==> src/rtl/voice_allocator_pkg.sv <==
// -----------------------------------------------------------------------------
// voice_allocator_pkg
// Shared types and constants for the polyphonic voice allocator.
//   VOICE_COUNT      default number of voices / envelopes driven
//   VOICE_AGE_WIDTH  width of a per-voice age counter at VOICE_COUNT
//   voice_state_t    per-voice lifecycle: FREE -> HELD -> RELEASING -> FREE
//   note_event_t     one decoded MIDI note event
//   sat_inc16        saturating 16-bit increment used by the drop counter
// -----------------------------------------------------------------------------
package voice_allocator_pkg;

    localparam int VOICE_COUNT     = 8;
    localparam int NOTE_W          = 7;
    localparam int VOICE_AGE_WIDTH = $clog2(VOICE_COUNT);

    typedef enum logic [1:0] {
        FREE      = 2'd0,
        HELD      = 2'd1,
        RELEASING = 2'd2
    } voice_state_t;

    typedef struct packed {
        logic              is_on;
        logic [NOTE_W-1:0] note;
        logic [NOTE_W-1:0] velocity;
    } note_event_t;

    // Counter that sticks at all-ones instead of wrapping.
    function automatic logic [15:0] sat_inc16(input logic [15:0] value);
        logic [15:0] result;
        if (value == 16'hFFFF) begin
            result = value;
        end else begin
            result = value + 16'd1;
        end
        return result;
    endfunction

endpackage

==> src/rtl/voice_picker.sv <==
// -----------------------------------------------------------------------------
// voice_picker
// Combinational selector over a per-voice candidate mask.
//   MODE 0: index of the lowest-index set bit of mask.
//   MODE 1: index of the candidate with the largest age, ties going to the
//           lowest index.
// Ports:
//   mask   in  VOICES       candidate voices
//   ages   in  VOICES x AW  per-voice age (only consulted in MODE 1)
//   found  out 1            at least one candidate present
//   index  out AW           selected voice (0 when nothing found)
// -----------------------------------------------------------------------------
module voice_picker #(
    parameter int VOICES = 8,
    parameter int AW     = $clog2(VOICES),
    parameter bit MODE   = 1'b0
) (
    input  logic [VOICES-1:0]         mask,
    input  logic [VOICES-1:0][AW-1:0] ages,
    output logic                      found,
    output logic [AW-1:0]             index
);

    logic [AW-1:0] best_age_s;

    // Scan upward; a later candidate only replaces the current pick when it is
    // strictly older, which gives the lowest-index tie-break for free.
    always_comb begin
        found      = 1'b0;
        index      = {AW{1'b0}};
        best_age_s = {AW{1'b0}};
        for (int i = 0; i < VOICES; i++) begin
            if (mask[i] && (!found || (MODE && (ages[i] > best_age_s)))) begin
                found      = 1'b1;
                index      = AW'(i);
                best_age_s = ages[i];
            end else begin
                best_age_s = best_age_s;
            end
        end
    end

endmodule

==> src/rtl/voice_allocator.sv <==
// -----------------------------------------------------------------------------
// voice_allocator
// Turns note-on/note-off events into per-voice envelope strobes and tracks the
// lifecycle of each voice (FREE / HELD / RELEASING).
//
// Build option: define VOICE_STEAL_EN to steal the oldest RELEASING (else the
// oldest HELD) voice when a note-on finds no FREE voice. Without it such a
// note-on is dropped and counted in dropped_count.
//
// Ports:
//   clock_50_000_000    in   system clock
//   reset_l             in   asynchronous active-low reset
//   event_valid/ready   in/out  event handshake, one event per two cycles
//   event_is_on         in   1 = note-on, 0 = note-off
//   event_note          in   MIDI note number
//   event_velocity      in   velocity; 0 on a note-on means note-off
//   voice_note_on       out  one-cycle per-voice note_on strobe
//   voice_note_off      out  one-cycle per-voice note_off strobe
//   voice_envelope_end  in   per-voice end-of-release from the envelopes
//   voice_note          out  note held by each voice
//   voice_velocity      out  velocity held by each voice
//   voice_state         out  per-voice voice_state_t (debug)
//   active_count        out  number of non-FREE voices
//   dropped_count       out  saturating count of discarded note-ons
// -----------------------------------------------------------------------------
module voice_allocator
    import voice_allocator_pkg::*;
#(
    parameter int VOICES     = VOICE_COUNT,
    parameter int NOTE_WIDTH = 7
) (
    input  logic                                clock_50_000_000,
    input  logic                                reset_l,
    input  logic                                event_valid,
    output logic                                event_ready,
    input  logic                                event_is_on,
    input  logic [NOTE_WIDTH-1:0]               event_note,
    input  logic [NOTE_WIDTH-1:0]               event_velocity,
    output logic [VOICES-1:0]                   voice_note_on,
    output logic [VOICES-1:0]                   voice_note_off,
    input  logic [VOICES-1:0]                   voice_envelope_end,
    output logic [VOICES-1:0][NOTE_WIDTH-1:0]   voice_note,
    output logic [VOICES-1:0][NOTE_WIDTH-1:0]   voice_velocity,
    output logic [VOICES-1:0][1:0]              voice_state,
    output logic [$clog2(VOICES):0]             active_count,
    output logic [15:0]                         dropped_count
);

    localparam int AW = $clog2(VOICES);
    localparam int CW = AW + 1;
    localparam logic [AW-1:0]     AGE_MAX = AW'(VOICES - 1);
    localparam logic [VOICES-1:0] ONE_HOT0 = {{(VOICES-1){1'b0}}, 1'b1};

    // Registered state
    voice_state_t                           state_q [VOICES];
    voice_state_t                           state_d [VOICES];
    logic [VOICES-1:0][AW-1:0]              age_q, age_d;
    logic [VOICES-1:0][NOTE_WIDTH-1:0]      note_q, note_d;
    logic [VOICES-1:0][NOTE_WIDTH-1:0]      vel_q, vel_d;
    logic [VOICES-1:0]                      note_on_q, note_on_d;
    logic [VOICES-1:0]                      note_off_q, note_off_d;
    logic [CW-1:0]                          active_q, active_d;
    logic [15:0]                            dropped_q, dropped_d;
    logic                                   ready_q, ready_d;

    // Decision signals
    logic                                   accept_s;
    logic                                   note_on_evt_s;
    logic [VOICES-1:0]                      free_mask_s;
    logic [VOICES-1:0]                      match_mask_s;
    logic                                   free_found_s, match_found_s;
    logic [AW-1:0]                          free_idx_s, match_idx_s;
    logic                                   take_found_s;
    logic [AW-1:0]                          take_idx_s;
    logic [VOICES-1:0]                      take_oh_s, match_oh_s;

    assign accept_s      = event_valid && ready_q;
    assign note_on_evt_s = event_is_on && (event_velocity != {NOTE_WIDTH{1'b0}});

    // Candidate masks from the pre-edge state: a voice retiring on this edge
    // is still RELEASING here, so it is never offered as FREE.
    always_comb begin
        free_mask_s  = {VOICES{1'b0}};
        match_mask_s = {VOICES{1'b0}};
        for (int i = 0; i < VOICES; i++) begin
            free_mask_s[i]  = (state_q[i] == FREE);
            match_mask_s[i] = (state_q[i] == HELD) && (note_q[i] == event_note);
        end
    end

    voice_picker #(.VOICES(VOICES), .AW(AW), .MODE(1'b0)) u_free_pick (
        .mask  (free_mask_s),
        .ages  (age_q),
        .found (free_found_s),
        .index (free_idx_s)
    );

    voice_picker #(.VOICES(VOICES), .AW(AW), .MODE(1'b0)) u_match_pick (
        .mask  (match_mask_s),
        .ages  (age_q),
        .found (match_found_s),
        .index (match_idx_s)
    );

`ifdef VOICE_STEAL_EN
    logic [VOICES-1:0] rel_mask_s, held_mask_s;
    logic              rel_found_s, held_found_s;
    logic [AW-1:0]     rel_idx_s, held_idx_s;

    // Steal candidates, split so RELEASING voices are preferred over HELD ones.
    always_comb begin
        rel_mask_s  = {VOICES{1'b0}};
        held_mask_s = {VOICES{1'b0}};
        for (int i = 0; i < VOICES; i++) begin
            rel_mask_s[i]  = (state_q[i] == RELEASING);
            held_mask_s[i] = (state_q[i] == HELD);
        end
    end

    voice_picker #(.VOICES(VOICES), .AW(AW), .MODE(1'b1)) u_steal_rel_pick (
        .mask  (rel_mask_s),
        .ages  (age_q),
        .found (rel_found_s),
        .index (rel_idx_s)
    );

    voice_picker #(.VOICES(VOICES), .AW(AW), .MODE(1'b1)) u_steal_held_pick (
        .mask  (held_mask_s),
        .ages  (age_q),
        .found (held_found_s),
        .index (held_idx_s)
    );
`endif

    // Note-on target priority: retrigger same note, then a free voice, then steal.
    always_comb begin
        take_found_s = 1'b0;
        take_idx_s   = {AW{1'b0}};
        if (match_found_s) begin
            take_found_s = 1'b1;
            take_idx_s   = match_idx_s;
        end else if (free_found_s) begin
            take_found_s = 1'b1;
            take_idx_s   = free_idx_s;
`ifdef VOICE_STEAL_EN
        end else if (rel_found_s) begin
            take_found_s = 1'b1;
            take_idx_s   = rel_idx_s;
        end else if (held_found_s) begin
            take_found_s = 1'b1;
            take_idx_s   = held_idx_s;
`endif
        end else begin
            take_found_s = 1'b0;
            take_idx_s   = {AW{1'b0}};
        end
    end

    assign take_oh_s  = take_found_s  ? (ONE_HOT0 << take_idx_s)  : {VOICES{1'b0}};
    assign match_oh_s = match_found_s ? (ONE_HOT0 << match_idx_s) : {VOICES{1'b0}};

    // Next-state: retire finished envelopes first, then apply the accepted
    // event on top, so an event aimed at a retiring voice leaves it HELD.
    always_comb begin
        state_d    = state_q;
        age_d      = age_q;
        note_d     = note_q;
        vel_d      = vel_q;
        note_on_d  = {VOICES{1'b0}};
        note_off_d = {VOICES{1'b0}};
        dropped_d  = dropped_q;
        ready_d    = !accept_s;

        for (int i = 0; i < VOICES; i++) begin
            if (voice_envelope_end[i] && (state_q[i] == RELEASING)) begin
                state_d[i] = FREE;
                age_d[i]   = {AW{1'b0}};
            end else begin
                state_d[i] = state_d[i];
            end
        end

        if (accept_s && note_on_evt_s) begin
            if (take_found_s) begin
                for (int i = 0; i < VOICES; i++) begin
                    if (take_oh_s[i]) begin
                        state_d[i]   = HELD;
                        age_d[i]     = {AW{1'b0}};
                        note_d[i]    = event_note;
                        vel_d[i]     = event_velocity;
                        note_on_d[i] = 1'b1;
                    end else if ((state_d[i] != FREE) && (age_d[i] != AGE_MAX)) begin
                        age_d[i] = age_d[i] + AW'(1'b1);
                    end else begin
                        age_d[i] = age_d[i];
                    end
                end
            end else begin
                dropped_d = sat_inc16(dropped_q);
            end
        end else if (accept_s) begin
            for (int i = 0; i < VOICES; i++) begin
                if (match_oh_s[i]) begin
                    state_d[i]    = RELEASING;
                    note_off_d[i] = 1'b1;
                end else begin
                    state_d[i] = state_d[i];
                end
            end
        end else begin
            dropped_d = dropped_q;
        end
    end

    // Occupancy of the post-edge state.
    always_comb begin
        active_d = {CW{1'b0}};
        for (int i = 0; i < VOICES; i++) begin
            if (state_d[i] != FREE) begin
                active_d = active_d + CW'(1'b1);
            end else begin
                active_d = active_d;
            end
        end
    end

    // State and output registers; reset cancels any strobe in flight.
    always_ff @(posedge clock_50_000_000 or negedge reset_l) begin
        if (!reset_l) begin
            for (int i = 0; i < VOICES; i++) begin
                state_q[i] <= FREE;
            end
            age_q      <= {(VOICES*AW){1'b0}};
            note_q     <= {(VOICES*NOTE_WIDTH){1'b0}};
            vel_q      <= {(VOICES*NOTE_WIDTH){1'b0}};
            note_on_q  <= {VOICES{1'b0}};
            note_off_q <= {VOICES{1'b0}};
            active_q   <= {CW{1'b0}};
            dropped_q  <= 16'd0;
            ready_q    <= 1'b0;
        end else begin
            for (int i = 0; i < VOICES; i++) begin
                state_q[i] <= state_d[i];
            end
            age_q      <= age_d;
            note_q     <= note_d;
            vel_q      <= vel_d;
            note_on_q  <= note_on_d;
            note_off_q <= note_off_d;
            active_q   <= active_d;
            dropped_q  <= dropped_d;
            ready_q    <= ready_d;
        end
    end

    // Debug view of the per-voice state.
    always_comb begin
        voice_state = {(VOICES*2){1'b0}};
        for (int i = 0; i < VOICES; i++) begin
            voice_state[i] = state_q[i];
        end
    end

    assign event_ready    = ready_q;
    assign voice_note_on  = note_on_q;
    assign voice_note_off = note_off_q;
    assign voice_note     = note_q;
    assign voice_velocity = vel_q;
    assign active_count   = active_q;
    assign dropped_count  = dropped_q;

endmodule

==> config.mk <==
export PLATFORM = asap7
export DESIGN_NAME = voice_allocator
export DESIGN_NICKNAME = d
export VERILOG_FILES = /design/src/rtl/voice_allocator_pkg.sv /design/src/rtl/voice_picker.sv /design/src/rtl/voice_allocator.sv
export SDC_FILE = /design/constraint.sdc
export NUM_CORES = 1
export LEC_CHECK = 0
export BUFFER_PORTS_ARGS = -buffer_cell BUFx4_ASAP7_75t_R
export CAP_MARGIN = 20
export CORE_MARGIN = 1.2
export CORE_UTILIZATION = 50
export CORNER = BC
export DETAILED_ROUTE_END_ITERATION = 12
export HOLD_SLACK_MARGIN = 3.0
export PLACE_DENSITY_LB_ADDON = 0.05
export RECOVER_POWER = 100
export SETUP_SLACK_MARGIN = 5.0
export SYNTH_ARGS = -nofsm -noshare
export SYNTH_HDL_FRONTEND = slang
export SYNTH_SLANG_ARGS = --single-unit
==> constraint.sdc <==
# times in ps, capacitances in fF
create_clock -name clock_50_000_000 -period 730 [get_ports clock_50_000_000]
set_input_delay 109.5 -clock clock_50_000_000 [delete_from_list [all_inputs] [get_ports clock_50_000_000]]
set_output_delay 109.5 -clock clock_50_000_000 [all_outputs]
set_load 10 [all_outputs]
== Word level (Yosys, flattened, before mapping) ==
Cells that the tools add are included.

* Shift-type cells: 2
* Equality and inequality tests: 25
* Reduce and logical (&&, ||, !) cells: 74
* Multiplexer cells: 91
* Bitwise gates (word level): 2
* Add/sub/neg operators: 8

{| class="wikitable"
|+ Operators with widths
! kind !! count
|-
| 7-bit equality test || 8
|-
| 16-bit 2-to-1 mux || 3
|-
| 2-bit 2-to-1 mux || 24
|-
| 8-bit 2-to-1 mux || 6
|-
| 3-bit 2-to-1 mux || 14
|-
| 1-bit 2-to-1 mux || 37
|-
| 1-bit logical AND || 33
|-
| 4-bit by 1-bit adder with 4-bit output (second input constant) || 7
|-
| 4-bit 2-to-1 mux || 7
|-
| 3-bit AND reduction || 9
|-
| 16-bit by 1-bit adder with 16-bit output (second input constant) || 1
|-
| 16-bit equality test (second input constant) || 1
|-
| 2-bit by 1-bit equality test with 1-bit output (second input constant) || 8
|-
| 2-bit equality test (second input constant) || 8
|-
| 2-bit zero test || 8
|-
| 2-bit nonzero test || 8
|-
| 1-bit by 3-bit << shifter with 8-bit output (first input constant) || 2
|-
| 1-bit zero test || 15
|-
| 7-bit nonzero test || 1
|-
| 1-bit NOT || 2
|}

* Bits in registers: 165
* Output and inout port bits: 165
* Bits of input ports: 26

== Depth between registers and ports, before layout ==
Gate-level depths: netlist of run 1.

* Word-level depth: 46
* Gate-level depth with buffers: 20

== By module ==
A second synthesis of run 1 with hierarchy kept.

* Cell total of the unflattened synthesis: 1079
* Area total of the unflattened synthesis: 148.526 µm²

{| class="wikitable"
|+ Modules (own cells, without submodules)
! module !! cells an instance !! sequential area each (µm²) !! instances !! area each (µm²)
|-
| voice_allocator || 1045 || 71.646 || 1 || 145.669
|-
| voice_picker || 17 || 0.000 || 2 || 1.429
|}

== Least setup slack after synthesis of run 1 ==
Ideal clock, no wire load.

* Path type: input-to-reg
* From: input port event_note[3]
* To: register active_q[2] (netlist: active_count[2])
* Setup slack: 209.5 ps
* Path buffers: 2
* Data required time: 715.0 ps
* Setup time: 15.0 ps
* Stages on the path: 19
* Arrival: 505.4 ps
* Cells stage by stage: BUFx3 -> XNOR2x2 -> OR4x1 -> OR3x1 -> AND3x2 -> OA31x2 -> OR2x2 -> BUFx3 -> NAND2x2 -> INVx3 -> NOR3x2 -> OR3x1 -> AND2x2 -> XNOR2x2 -> FAx1 -> XOR2x2 -> XNOR2x2 -> NAND2x2 -> XOR2x1

* Longest elaborated chain between the ends: 46
* Elaborated cells on any way between the ends: 93
* Those cells by class: 7 x add/sub; 8 x eq/ne; 2 x shift; 46 x mux; 30 x reduce/logical

{| class="wikitable"
|+ Ends and longest elaborated chain
! what !! line !! RTL
|-
| start: declaration || voice_allocator.sv:37 || <nowiki>input logic [NOTE_WIDTH-1:0] event_note,</nowiki>
|-
| 7-bit equality test || voice_allocator.sv:87 || <nowiki>match_mask_s[i] = (state_q[i] == HELD) && (note_q[i] == event_note);</nowiki>
|-
| 1-bit logical AND || voice_allocator.sv:87 ||
|-
| 1-bit 2-to-1 mux || voice_picker.sv:33 || <nowiki>if (mask[i] && (!found || (MODE && (ages[i] > best_age_s)))) begin</nowiki>
|-
| 1-bit zero test || voice_picker.sv:33 ||
|-
| 1-bit logical AND || voice_picker.sv:33 ||
|-
| 1-bit 2-to-1 mux || voice_picker.sv:33 ||
|-
| 1-bit zero test || voice_picker.sv:33 ||
|-
| 1-bit logical AND || voice_picker.sv:33 ||
|-
| (+31 left out) || - ||
|-
| 4-bit 2-to-1 mux || voice_allocator.sv:219 || <nowiki>if (state_d[i] != FREE) begin</nowiki>
|-
| 4-bit by 1-bit adder with 4-bit output || voice_allocator.sv:220 || <nowiki>active_d = active_d + CW'(1'b1);</nowiki>
|-
| 4-bit 2-to-1 mux || voice_allocator.sv:219 ||
|-
| 4-bit by 1-bit adder with 4-bit output || voice_allocator.sv:220 ||
|-
| 4-bit 2-to-1 mux || voice_allocator.sv:219 ||
|-
| 4-bit by 1-bit adder with 4-bit output || voice_allocator.sv:220 ||
|-
| 4-bit 2-to-1 mux * || voice_allocator.sv:219 ||
|-
| named net active_d[2] || voice_allocator.sv:62 || <nowiki>logic [CW-1:0] active_q, active_d;</nowiki>
|-
| end signal: assignment || voice_allocator.sv:238 || <nowiki>active_q <= {CW{1'b0}};</nowiki>
|-
| end signal: assignment || voice_allocator.sv:250 || <nowiki>active_q <= active_d;</nowiki>
|-
| end: declaration || voice_allocator.sv:62 ||
|}

The timed path passes the listed nets; every way through them passes the cells marked *.
A chain may end at the register's enable or synchronous reset.

== Worst setup path in the final report of run 1 ==
* From: input port event_note[1]
* To: register active_q[2] (netlist: active_count[2])

The elaborated chain is that of the path after synthesis.

==> impl.org, run 1 <==
** Outcome
- Result of the run :: finished with violations
- Violated checks :: slew limit

** Floorplanning
- The die is 18.3 microns tall.
- Die Area :: between 300 and 400 sq um
- Num rows :: between 50 and 60
- Starting utilization of the core area :: 51.2%
- I/O Pins :: 191
- Horizontal extent of the die :: between 15 and 20 microns
- Core Area :: 249 sq um

** Layout
- In the layout the commonest cells are INVx1 (188), BUFx2 (172), DFFASRHQNx1 (165), TIEHIx1 (165), AO21x1 (116).
- Fraction of final layout cells sized beyond drive strength 1 :: 33.0%
- The repair_antennas step left the layout with diodes totalling 0.
- Most common cell after layout, fill and taps aside :: INVx1
- After the last flow step, the layout net total stands at roughly 1300.
- Once layout is complete, the cells apart from fillers number around 1400.
- Layout overhead on the synthesized area :: 22.2%

** Worst setup path
- Crit path launch :: event_note[1]
- Data on the critical path is required at its endpoint by 777 ps.
- In this run the register-to-register setup slack is approximately 150 ps.
- Critical path endpoint category :: flop
- The worst register-to-register path ends at active_count[2].
- Worst setup SP type :: input pin
- Type of the worst setup path :: in2reg
- Arrival @ worst endpoint :: roughly 670 ps
- Cell depth of the worst flop-to-flop path :: 17
- Reg2Reg Launch Point :: voice_note[13]
- Of all nets on the critical path, the largest fanout is 19.
- The critical path ends at active_count[2].

** Place
- The congestion estimate from routability-driven global placement came to between 0.5 and 0.6.
- Detailed placement HPWL :: roughly 2200 microns
- In this run, placement finished with an instance count of approximately 1300.
- Worst-case setup slack after placement :: approximately 130 ps
- Port-buffer cells :: 190

** Timing
- Max Transition Viols Final :: 26
- Sum Neg Setup Slack :: 0 ps
- Across the routed clock network, the largest skew measured is 7.74 ps.
- Final hold viol count :: 0
- Minimum clock period after layout :: about 620 ps
- Peak clock frequency supported by timing :: between 1.5 and 2 GHz
- Final critical-path share of the clock period :: between 80% and 90%
- Setup violations remaining at the end of the flow were counted as 0.
- Relative slew slack :: -2.04%
- Setup ws final :: about 110 ps
- Setup repair after global routing left no endpoint under its margin.
- Transition at the pin with the smallest max-transition slack :: between 300 and 400 ps
- Final hold analysis gives a worst-case slack of roughly 40 ps.

** Global routing
- The number of global-route vias before repair is a little over 8000.
- Total Routing Usage GR :: about a tenth
- Pin count of the biggest net entering global routing :: approximately 130
- Wire length of the first global-routing pass :: around 4500 microns
- Global-route congestion overflow total :: 0

** Synthesis
- The average instance in the mapped netlist occupies between 0.1 and 0.15 sq um.
- Post-synthesis register bit count :: 165
- In this run, distinct cell masters in the synthesized netlist total 47.
- For this run, the number of Yosys warnings is 1.
- For this run, the leading register cell type out of synthesis is DFFASRHQNx1.
- Ys async rst share :: 100%
- Summing the sequential cell areas from Yosys gives 49.2% of the chip area.
- Syn Std Cell Area :: 127 sq um
- Synthesis produced a netlist whose cell count is 896.

** Flow run
- Max-cap violations :: 0

** Detailed routing
- Detailed routing inserted a total of just over 9000 vias.
- Total length of routed M3 wires :: 1410 microns
- After the first detailed-routing iteration, the DRC count stood at 164.
- The routed design has 2950 microns of wire.
- Dividing the detail-routed via count by the number of cells gives 6.71.
- Post-route M2 wirelength :: 1100 microns
- In this run the remaining antenna-violating nets after routing total 0.
- Drc violations :: 0
- Post-DR wirelength/cell :: 2.18 microns
- DR WL M4 :: 327 microns
- For this run, the detailed router's first-pass iteration total came to 4.

** Pwr
- Combinational cells account for a little under half of the total power.
- IR analysis of the VDD net gives a maximum drop of between 0.003 and 0.004 V.
- NetSw :: 0.664 mW
- For this design the ratio of total power to cell area is around 9200 nW/um^2.
- Share of total power in the clock network :: 22.3%
- P_leak :: 82.8 nW
- Int Power :: approximately 0.76 mW
- Sequential cells burn between 30 and 40% of the power.
- Net switching share of the total power :: 46.6%

** CTS
- At the later pin of the worst-skew pair, clock insertion delay measures 65 ps.
- The clock tree synthesis step divided the H-tree into 4 levels.
- Longest Clk Path Bufs :: 2
- The tree is rooted in a BUFx4.
- For this design, the CTS-stage hold fixing added 0 buffers.
- Number of CTS-inserted buffers :: 17
- Number of setup buffers added after CTS :: 0
- TritonCTS built the clock tree.
- Clk pin slew, worst setup/hold paths :: about 14 ps
- Post-CTS Resized :: 0
- Total number of clock tree sinks :: between 150 and 200

** Worst hold path
- Class of the worst hold path :: reg2reg
[layout make-up]
| cell class | instances | area (sq um) |
|---|---|---|
| sequential | 165 | 62.5 |
| clock inverter | 14 | 3.79 |
| timing repair buffer | 195 | 14.9 |
| tap | 116 | 3.38 |
| tie | 165 | 7.22 |
| inverter | 188 | 8.22 |
| fill | 1477 | 93.2 |
| clock buffer | 18 | 3.54 |
| multi-input combinational | 494 | 51.8 |
[synthesized netlist by cell type, drive strengths merged, types with 2 or more instances]
library cell / number / share of area (%)
AND4: 7 / 0.58
BUF: 48 / 3.3
INV: 188 / 6.5
AO222: 2 / 0.28
OA21: 23 / 1.8
NOR3: 4 / 0.61
XNOR2: 35 / 4.4
OR4: 10 / 0.80
AOI21: 7 / 0.64
AND5: 7 / 0.78
DFFASRHQN: 165 / 49
NAND2: 24 / 1.8
XOR2: 31 / 3.9
OAI21: 14 / 1.3
AO32: 4 / 0.37
OAI22: 3 / 0.34
AND2: 75 / 5.2
AOI211: 2 / 0.28
AO21: 116 / 8.0
OR5: 7 / 0.64
OR2: 13 / 0.89
NAND3: 3 / 0.38
OR3: 22 / 1.5
OA211: 2 / 0.18
NOR2: 50 / 3.4
AND3: 25 / 1.7
[layer usage]
metal	GRT usage, %	part of all wire, %	vias to the layer above
M7	0	0	-
M6	0	0	2
M5	3.06	3.8	2
M4	4.25	11	125
M3	20.6	48	634
M2	24.1	37	5037
M1	-	-	3288
[flip-flops by register name (all words and copies together), names as in the netlist]
signal	flops
voice_note	56
active_count	4
dropped_count	16
event_ready	1
voice_note_off	8
voice_state	16
voice_note_on	8
voice_velocity	56
[power groups by stage]
stage	Clock [mW]	Sequential, mW	Combinational (mW)
final	0.318	0.428	0.678
after CTS	0.320	0.428	0.733
after global placement	0	0.434	0.728
after detailed placement	0	0.434	0.731
after floorplan	0	0.422	0.567
after global routing	0.330	0.432	0.700
[per-stage QoR]
step / cell area [sq um] / util (%) / power (mW)
finish: 155 / 62.5 / 1.42
global route: 155 / 62.5 / 1.46
CTS: 161 / 64.6 / 1.48
detailed placement: 153 / 61.7 / 1.17
global placement: 153 / 61.7 / 1.16
floorplan: 134 / - / 0.989
[logic make-up (layout without fill, tap and decap cells)]
family | count (synthesis) | in the layout | share of synthesized area (%)
flops | 165 | 165 | 49.2
xor+xnor | 66 | 66 | 8.39
simple gates | 247 | 247 | 18.3
compound gates | 180 | 180 | 14.1
buf+inv | 236 | 415 | 9.79
fa+ha+maj | 1 | 1 | 0.160
other cells | 1 | 165 | 0.0344
[worst min path at each step]
stage,slack [ps],depth (start not counted),end,start
after detailed placement,40,1,dropped_count[15],dropped_count[15]
final,40,1,dropped_count[15],dropped_count[15]
after global placement,39,1,dropped_count[15],dropped_count[15]
after global routing,42,1,dropped_count[15],dropped_count[15]
after CTS,40,1,dropped_count[15],dropped_count[15]
after floorplan,38,1,dropped_count[15],dropped_count[15]
[critical path: stages]
cell and delay (ps):
BUFx2 33, XOR2x2 29, AND5x1 23, AOI22x1 20, AND3x1 33, AND5x1 39, OA21x2 39, NAND2x1 46
INVx1 64, NOR3x2 36, OR3x1 33, AND2x2 19, XNOR2x2 21, FAx1 19, XOR2x2 29, XNOR2x2 27
NAND2x1 16, XOR2x1 17
Note: power is estimated with default switching activity, not from simulation.
==> run 2, diff against run 1 <==
- ABC_AREA: unset -> 1
- GPL_TIMING_DRIVEN: unset -> 0
==> run 2 against run 1 <==
Against the previous run:
- the run now ends clean
- utilization is 0.67 points lower
- combinational power is 27% higher
- global-route usage is 0.68 points higher
- area after synthesis is 16% higher
- maximum frequency is 12% higher
- largest power group unchanged
- design area is 14% higher
- sequential cell count stayed put
- clock skew is 2.4 ps lower
- critical endpoint is now active_count[3]
- count of clock-buffer cells in the layout is 3 higher
- worst setup slack better by 65 ps
- final cell count is 19% higher
==> impl.org, run 2 <==
** Detailed routing
- Post-DR wirelength/cell :: approximately 2.2 microns
- Drt initial violations :: roughly 190
- For this run, design rule violations remaining after detail routing come to 0.
- Using the TritonRoute via totals, the vias-per-cell ratio works out to approximately 6.5.
- Antenna Violating Nets Remaining :: 0
- For this run, the detailed router's first-pass iteration total came to 4.
- For this block, the routed nets add up to between 3000 and 4000 microns of wire.
- Via count :: between 10000 and 15000

** CTS
- Buffers added to address setup during post-CTS repair amount to 0.
- After clock tree synthesis, the clock-pin slew on the worst setup and hold paths is about 13 ps.
- For this design, the CTS-stage hold fixing added 0 buffers.
- The tree built by TritonCTS fans out to ~170 sinks.
- The later pin in the worst-skew pair is clocked with a latency of 64 ps.
- The number of clock buffers added by TritonCTS is 17.
- In this run the number of H-tree levels came out at 4.
- In this run, post-CTS repair resized a total of 0 instances.
- The longest clock path from root to sink contains 2 buffers.
- CTS tree :: done
- Clock tree synthesis selected as its root buffer the cell BUFx4.

** Synthesis
- For this run, the number of Yosys warnings is 1.
- Counting flops and latches in the post-synthesis netlist gives ~170.
- Sequential cell area fraction in the yosys report :: a little over two fifths
- Ys async rst share :: 100%
- Number of distinct standard cells referenced by the synthesized netlist :: 36
- Averaged over all synthesized cells, the footprint is ~0.13 sq um.
- By area the synthesized netlist is led by DFFASRHQNx1 (43%), NOR2x1 (9.6%), AO21x1 (7.2%).
- Summed over all instances, the cell type with the most area after synthesis is DFFASRHQNx1.
- Syn Std Cell Area :: about 150 sq um
- INVx1 is the most common cell in the netlist.
- By count the netlist is led by INVx1 (217), DFFASRHQNx1 (165), NOR2x1 (162), AO21x1 (121), NAND2x1 (103).
- Synthesis handed over a netlist of between 1000 and 1500 instances.
- Most used DFF post-synth :: DFFASRHQNx1
- After synthesis, the largest area contributor takes up 42.5% of total cell area.

** Layout
- Once layout is complete, the utilization of the core stands at between 60% and 70%.
- The library cell used most frequently in the layout, excluding fill and tap cells, is INVx1.
- For this run, the post-layout net count is 1510.
- Cells with a size suffix above 1 make up 25.0% of the layout.
- Commonest non-fill, non-tap cells in the layout :: INVx1 (221), BUFx2 (197), NOR2x1 (166)
- Number of antenna cells inserted :: 0
- Layout overhead on the synthesized area :: 20.1%
- The filler cells instantiated in the layout total 1765.
- The finished layout holds approximately 1600 standard cells, fillers aside.

** Floorplanning
- Core Area :: 286 sq um
- Die Area :: around 380 sq um
- Die H :: ~20 microns
- 191 I/O pins were placed.
- Once the floorplan was initialized, standard cells occupied about half of the core.
- Num rows :: 62
- Horizontal extent of the die :: around 20 microns

** Worst setup path
- Largest fanout on the critical path :: 10
- Critical path endpoint category :: flop
- Cells traversed along the worst timing path :: BUFx4, BUFx6f, BUFx12f, AOI22x1, NAND2x1, NOR2x1, NAND2x1, NAND2x2, NOR2x1, NAND3x1, NAND2x2, NOR2x1, NAND2x1, NAND3x1, NOR2x1, OAI21x1, AOI21x1, NOR3x1, NOR2x1, FAx1, AND2x2, INVx1, AOI21x1, AND2x2
- Worst setup SP type :: input pin
- Among the stages of the critical path, the cell type that occurs most often is NOR2x1.
- The critical path in this run is classified as in2reg.
- Delay of the slowest critical-path stage :: between 40 and 50 ps
- Arrival @ worst endpoint :: between 600 and 700 ps
- STA puts the critical path data required time at just under 800 ps.
- Slowest-stage cell, CP :: FAx1

** Timing
- Setup repair after global routing left no endpoint under its margin.
- Summed over all failing endpoints, the final setup total negative slack is 0 ps.
- Transition at the pin with the smallest max-transition slack :: 260 ps
- Timing would allow up to approximately 1.8 GHz.
- In the finished design, the share of the clock period the worst path needs comes to between 70% and 80%.
- Relative slew slack :: a little under a fifth
- Final hold viol count :: 0
- Setup violations remaining at the end of the flow were counted as 0.
- Minimum clock period after layout :: ~560 ps
- Max Transition Viols Final :: 0
- Fin Clk Skew :: about 5.3 ps

** Global routing
- Pin count of the biggest net entering global routing :: between 60 and 70
- The first global-routing pass estimated about 5400 microns of wire.
- Global-route congestion overflow total :: 0
- For this run, the total global-route usage over all layers was measured as approximately 11%.
- The number of global-route vias before repair came to approximately 10000.

** Place
- The wire-length estimate of the detail-placed layout is 2740 microns.
- In this run the tool buffered the top-level ports with approximately 190 buffer cells.
- Gpl congestion :: between 0.5 and 0.6
- Number of cells after detailed placement :: about 1600

** Pwr
- The analysis attributes to cell leakage a power of around 95 nW.
- Across the VDD grid, the largest voltage drop is approximately 0.0049 V.
- For this design the ratio of total power to cell area is approximately 8900 nW/um^2.

** Outcome
- The flow ran to the end, and the final reports show no timing, DRC or antenna violations.

** Worst hold path
- The min-delay analysis places its worst path in the category reg2reg.

** Flow run
- The tool flagged a number of max-cap violations equal to 0.
## run 2: final cells by class
cell class / instances / area (sq um) / share of cell area (%)
multi-input combinational: 676 / 69.4 / 39.3
sequential: 165 / 62.5 / 35.4
timing repair buffer: 187 / 14.2 / 8.03
inverter: 228 / 10.1 / 5.73
tie: 165 / 7.22 / 4.09
buffer: 43 / 4.46 / 2.53
clock buffer: 21 / 4.08 / 2.31
tap: 124 / 3.62 / 2.05
clock inverter: 9 / 1.02 / 0.578
## run 2: routing by layer
metal / up-vias / part of all wire (%) / GRT usage (%) / routed length, microns
M3: 686 / 49 / 23.1 / 1730
M7: - / 0 / 0 / 0
M2: 5804 / 36 / 24.8 / 1270
M1: 3952 / - / - / -
M6: 0 / 0 / 0 / 0
M5: 0 / 3.2 / 2.58 / 113
M4: 126 / 12 / 4.23 / 405
## run 2: worst paths after layout
kind / start / to / slack [ps] / cells past startpoint
setup / recovery: event_note[6] / active_count[3] / 173 / 24
setup reg to reg: voice_state[9] / active_count[3] / 200 / 24
max in group asynchronous: reset_l / voice_note[2] / 511 / 2
hold / removal: dropped_count[7] / dropped_count[7] / 39 / 1
min in group asynchronous: reset_l / voice_velocity[53] / 63 / 1
hold reg to reg: dropped_count[7] / dropped_count[7] / 39 / 1
## run 2: per-stage QoR
step / area (sq um) / hold slack [ps] / power [mW] / worst slack (ps)
2_1_floorplan: 154 / 38.3 / 1.13 / 207
3_3_place_gp: 177 / 39.3 / 1.32 / 147
3_5_place_dp: 177 / 39.5 / 1.33 / 146
4_1_cts: 182 / 39.8 / 1.63 / 207
5_1_grt: 177 / 41.7 / 1.62 / 159
6_report: 177 / 39.4 / 1.57 / 173
## run 2: where the power goes
| part | switching, mW | leakage [nW] | internal, mW |
|---|---|---|---|
| Clock | 0.138 | 4.48 | 0.163 |
| Combinational | 0.573 | 72.7 | 0.288 |
| Sequential | 0.0565 | 17.7 | 0.352 |
| Total | 0.768 | 94.8 | 0.804 |
## run 2: cells by family after synthesis
logic type	after synthesis	share of synthesized area, %
adder cells (fa/ha/maj)	1	0.139
buffers and inverters	271	9.97
other	1	0.0297
flip-flops	165	42.5
XOR/XNOR	68	7.54
AND/OR/NAND/NOR	398	25.4
AO/OA/AOI/OAI	209	14.4
## run 2: worst max-delay path, delay by kind of cell
family                   cells  cell delay (ps)
AND/OR/NAND/NOR             15              302
AO/OA/AOI/OAI                4               70
buffers and inverters        4               62
adder cells (fa/ha/maj)      1               43
==> run 3, diff against run 2 <==
- ABC_AREA: 1 -> 0
- clock period: 730 -> 530 ps (I/O delays scaled with it)
==> run 3 against run 2 <==
Against the previous run:
- worst hold slack got worse by 9.9 ps
- critical path depth is 6 lower
- sequential power rose by 43%
==> impl.org, run 3 (same netlist as run 1, synthesis figures left out) <==
** Floorplanning
- I/O Pins :: between 150 and 200
- In this run the horizontal extent of the chip is approximately 18 microns.
- The die covers 337 sq um.
- Die H :: roughly 18 microns
- Core Area :: 249 sq um
- Once the floorplan was initialized, standard cells occupied 51.2% of the core.
- Num rows :: between 50 and 60

** CTS
- Longest Clk Path Bufs :: 2
- Post-CTS Resized :: 0
- Clk pin slew, worst setup/hold paths :: 14 ps
- For the worst-skew pair, the clock arrives at the later sink with an insertion delay of around 65 ps.
- Number of CTS-inserted buffers :: 17
- Total number of clock tree sinks :: 165
- After clock tree synthesis, the setup repair step added 0 buffers.
- Level count of the clock H-tree :: 4
- Clock Tree Root :: BUFx4
- Hold repair after CTS inserted 0 buffers.
- CTS tree :: done

** Worst setup path
- Worst setup SP type :: flop
- Across all register-to-register paths, the minimum setup slack is between 30 and 40 ps.
- Worst reg2reg path endpoint :: active_count[2]
- Along the worst path, the maximum fanout reaches 9.
- Data on the critical path is required at its endpoint by a little under 600 ps.
- For the worst setup path, the data arrival time is approximately 550 ps.
- Reg2Reg Launch Point :: voice_note[16]
- Type of the worst setup path :: reg2reg
- The critical path starts at voice_note[16].
- STA classifies the critical path endpoint as a flop.
- Cell depth of the worst flop-to-flop path :: 18
- Setup crit end :: active_count[2]

** Place
- Summing all placed instances gives a cell area of between 150 and 200 sq um.
- Port-buffer cells :: about 180
- Counting tap cells, the placed design contains a total of 1354 instances.
- Gpl congestion :: ~0.57
- Detailed placement ended at an HPWL of roughly 2400 microns.

** Timing
- The number of hold violations in the final report came to 0.
- Unrepaired setup endpoints after global routing :: no
- Timing would allow up to approximately 2 GHz.
- Final critical-path share of the clock period :: a little over nine tenths
- For the pin with the worst max-slew slack, the measured transition is 257 ps.
- Max Transition Viols Final :: 0
- Headroom to the max-slew limit came out at 19.6%.
- Counting I/O delays and the setup requirement, the final critical path takes between 400 and 500 ps.
- Hold Worst Slack :: between 20 and 30 ps
- Setup violations remaining at the end of the flow were counted as 0.
- For the final database, setup skew stands at roughly 5.2 ps.

** Layout
- Layout overhead on the synthesized area :: 24.1%
- Number of antenna cells inserted :: 0
- The post-route netlist has 34.7% of its cells at a drive strength greater than 1.
- Utilization after layout :: 63.5%
- The filler cells instantiated in the layout total around 1500.
- Commonest non-fill, non-tap cells in the layout :: BUFx2 (202), INVx1 (187), DFFASRHQNx1 (165), TIEHIx1 (165), AO21x1 (116)
- Most common cell after layout, fill and taps aside :: BUFx2
- Area of all placed cells without fillers :: between 150 and 200 sq um
- Excluding fillers, the count of instances in the completed layout stands at around 1400.
- Total number of nets in the final design :: 1284

** Detailed routing
- Total length of routed M3 wires :: approximately 1500 microns
- Post-detailed-route via-to-cell ratio :: 6.68
- After detailed routing, the number of remaining DRC violations is 0.
- DR WL M4 :: about 340 microns
- For this block, the routed nets add up to approximately 3100 microns of wire.
- Antenna Violating Nets Remaining :: 0
- Via count :: around 9300
- Post-route M2 wirelength :: ~1100 microns
- The pre-antenna-repair detailed-routing pass consisted of 4 iterations.
- For this block, the initial DRC count from the detailed router was around 220.
- Post-DR wirelength/cell :: 2.23 microns

** Pwr
- P_leak :: 85.5 nW
- Total power after layout :: 1.98 mW
- Across the VDD grid, the largest voltage drop is between 0.004 and 0.005 V.
- In this run the power density over the cells is between 10000 and 15000 nW/um^2.

** Global routing
- Total Routing Usage GR :: approximately 11%
- Via count of the first global-routing pass :: ~8500
- For this run the aggregate overflow at the end of global routing stands at 0.
- Entering global routing, the biggest net connects between 60 and 70 pins.
- The first global-routing pass estimated approximately 4800 microns of wire.

** Outcome
- The run finished with clean final reports.

** Flow run
- The tool flagged a number of max-cap violations equal to 0.

** Worst hold path
- The worst hold path belongs to the class in2reg.
run 3: cell count changes in the layout (fill, tap and decap cells not counted), moves of 21 or more:
cell     delta
AND2x2     +58
AND3x1     -41
INVx1      -34
NAND2x1    -84
NOR2x1    -116
OAI21x1    -21
OR3x1      +21
run 3: area by class of cell:
cell class                      count  area, sq um  area share [%]
Clock buffer                       18         3.54            2.25
Timing Repair Buffer              178         13.3            8.41
Sequential cell                   165         62.5            39.6
Tap cell                          116         3.38            2.14
Inverter                          188         8.25            5.23
Tie cell                          165         7.22            4.57
Clock inverter                     14         3.54            2.25
Buffer                             48         4.20            2.66
Multi-Input combinational cell    494         51.9            32.9
run 3: routing by layer:
metal  GRT usage, %  part of all wire (%)  vias to the layer above
M7                0                     0                        -
M6                0                     0                        0
M5             2.64                   3.2                        0
M4             4.18                    11                      120
M3             22.4                    49                      620
M2             25.7                    37                     5175
M1                -                     -                     3350
run 3: worst min-delay path by stage:
stage                                  from           endpoint  slack, ps  cells after the start
after floorplan           dropped_count[15]  dropped_count[15]         38                      1
final                           event_valid        event_ready         29                      2
after CTS                           reset_l   dropped_count[6]         24                      1
after detailed placement  dropped_count[15]  dropped_count[15]         40                      1
after global placement    dropped_count[15]  dropped_count[15]         39                      1
after global routing            event_valid        event_ready         26                      2
run 3: report_power, final:
part	switching, mW	internal (mW)
combinational	0.614	0.339
sequential	0.0825	0.502
clock	0.228	0.214
run 3: critical path, stage by stage, from the launching register on:
cell	delay [ps]
DFFASRHQNx1	48
XNOR2x1	19
OR5x1	33
OR5x1	41
AND3x1	30
OA31x2	28
OR2x2	17
BUFx3	20
NAND2x1	30
INVx3	18
NOR3x2	21
OR3x1	21
AND2x2	17
XNOR2x2	27
FAx1	19
XOR2x2	29
XNOR2x2	28
NAND2x2	12
XOR2x1	16
run 3: metrics by stage:
stage | setup slack (ps) | TNS (ps)
6_report | 31.5 | 0
5_1_grt | 19.4 | 0
4_1_cts | 51.0 | 0
3_5_place_dp | -5.29 | -6.11
3_3_place_gp | -3.77 | -3.77
2_1_floorplan | 39.5 | 0
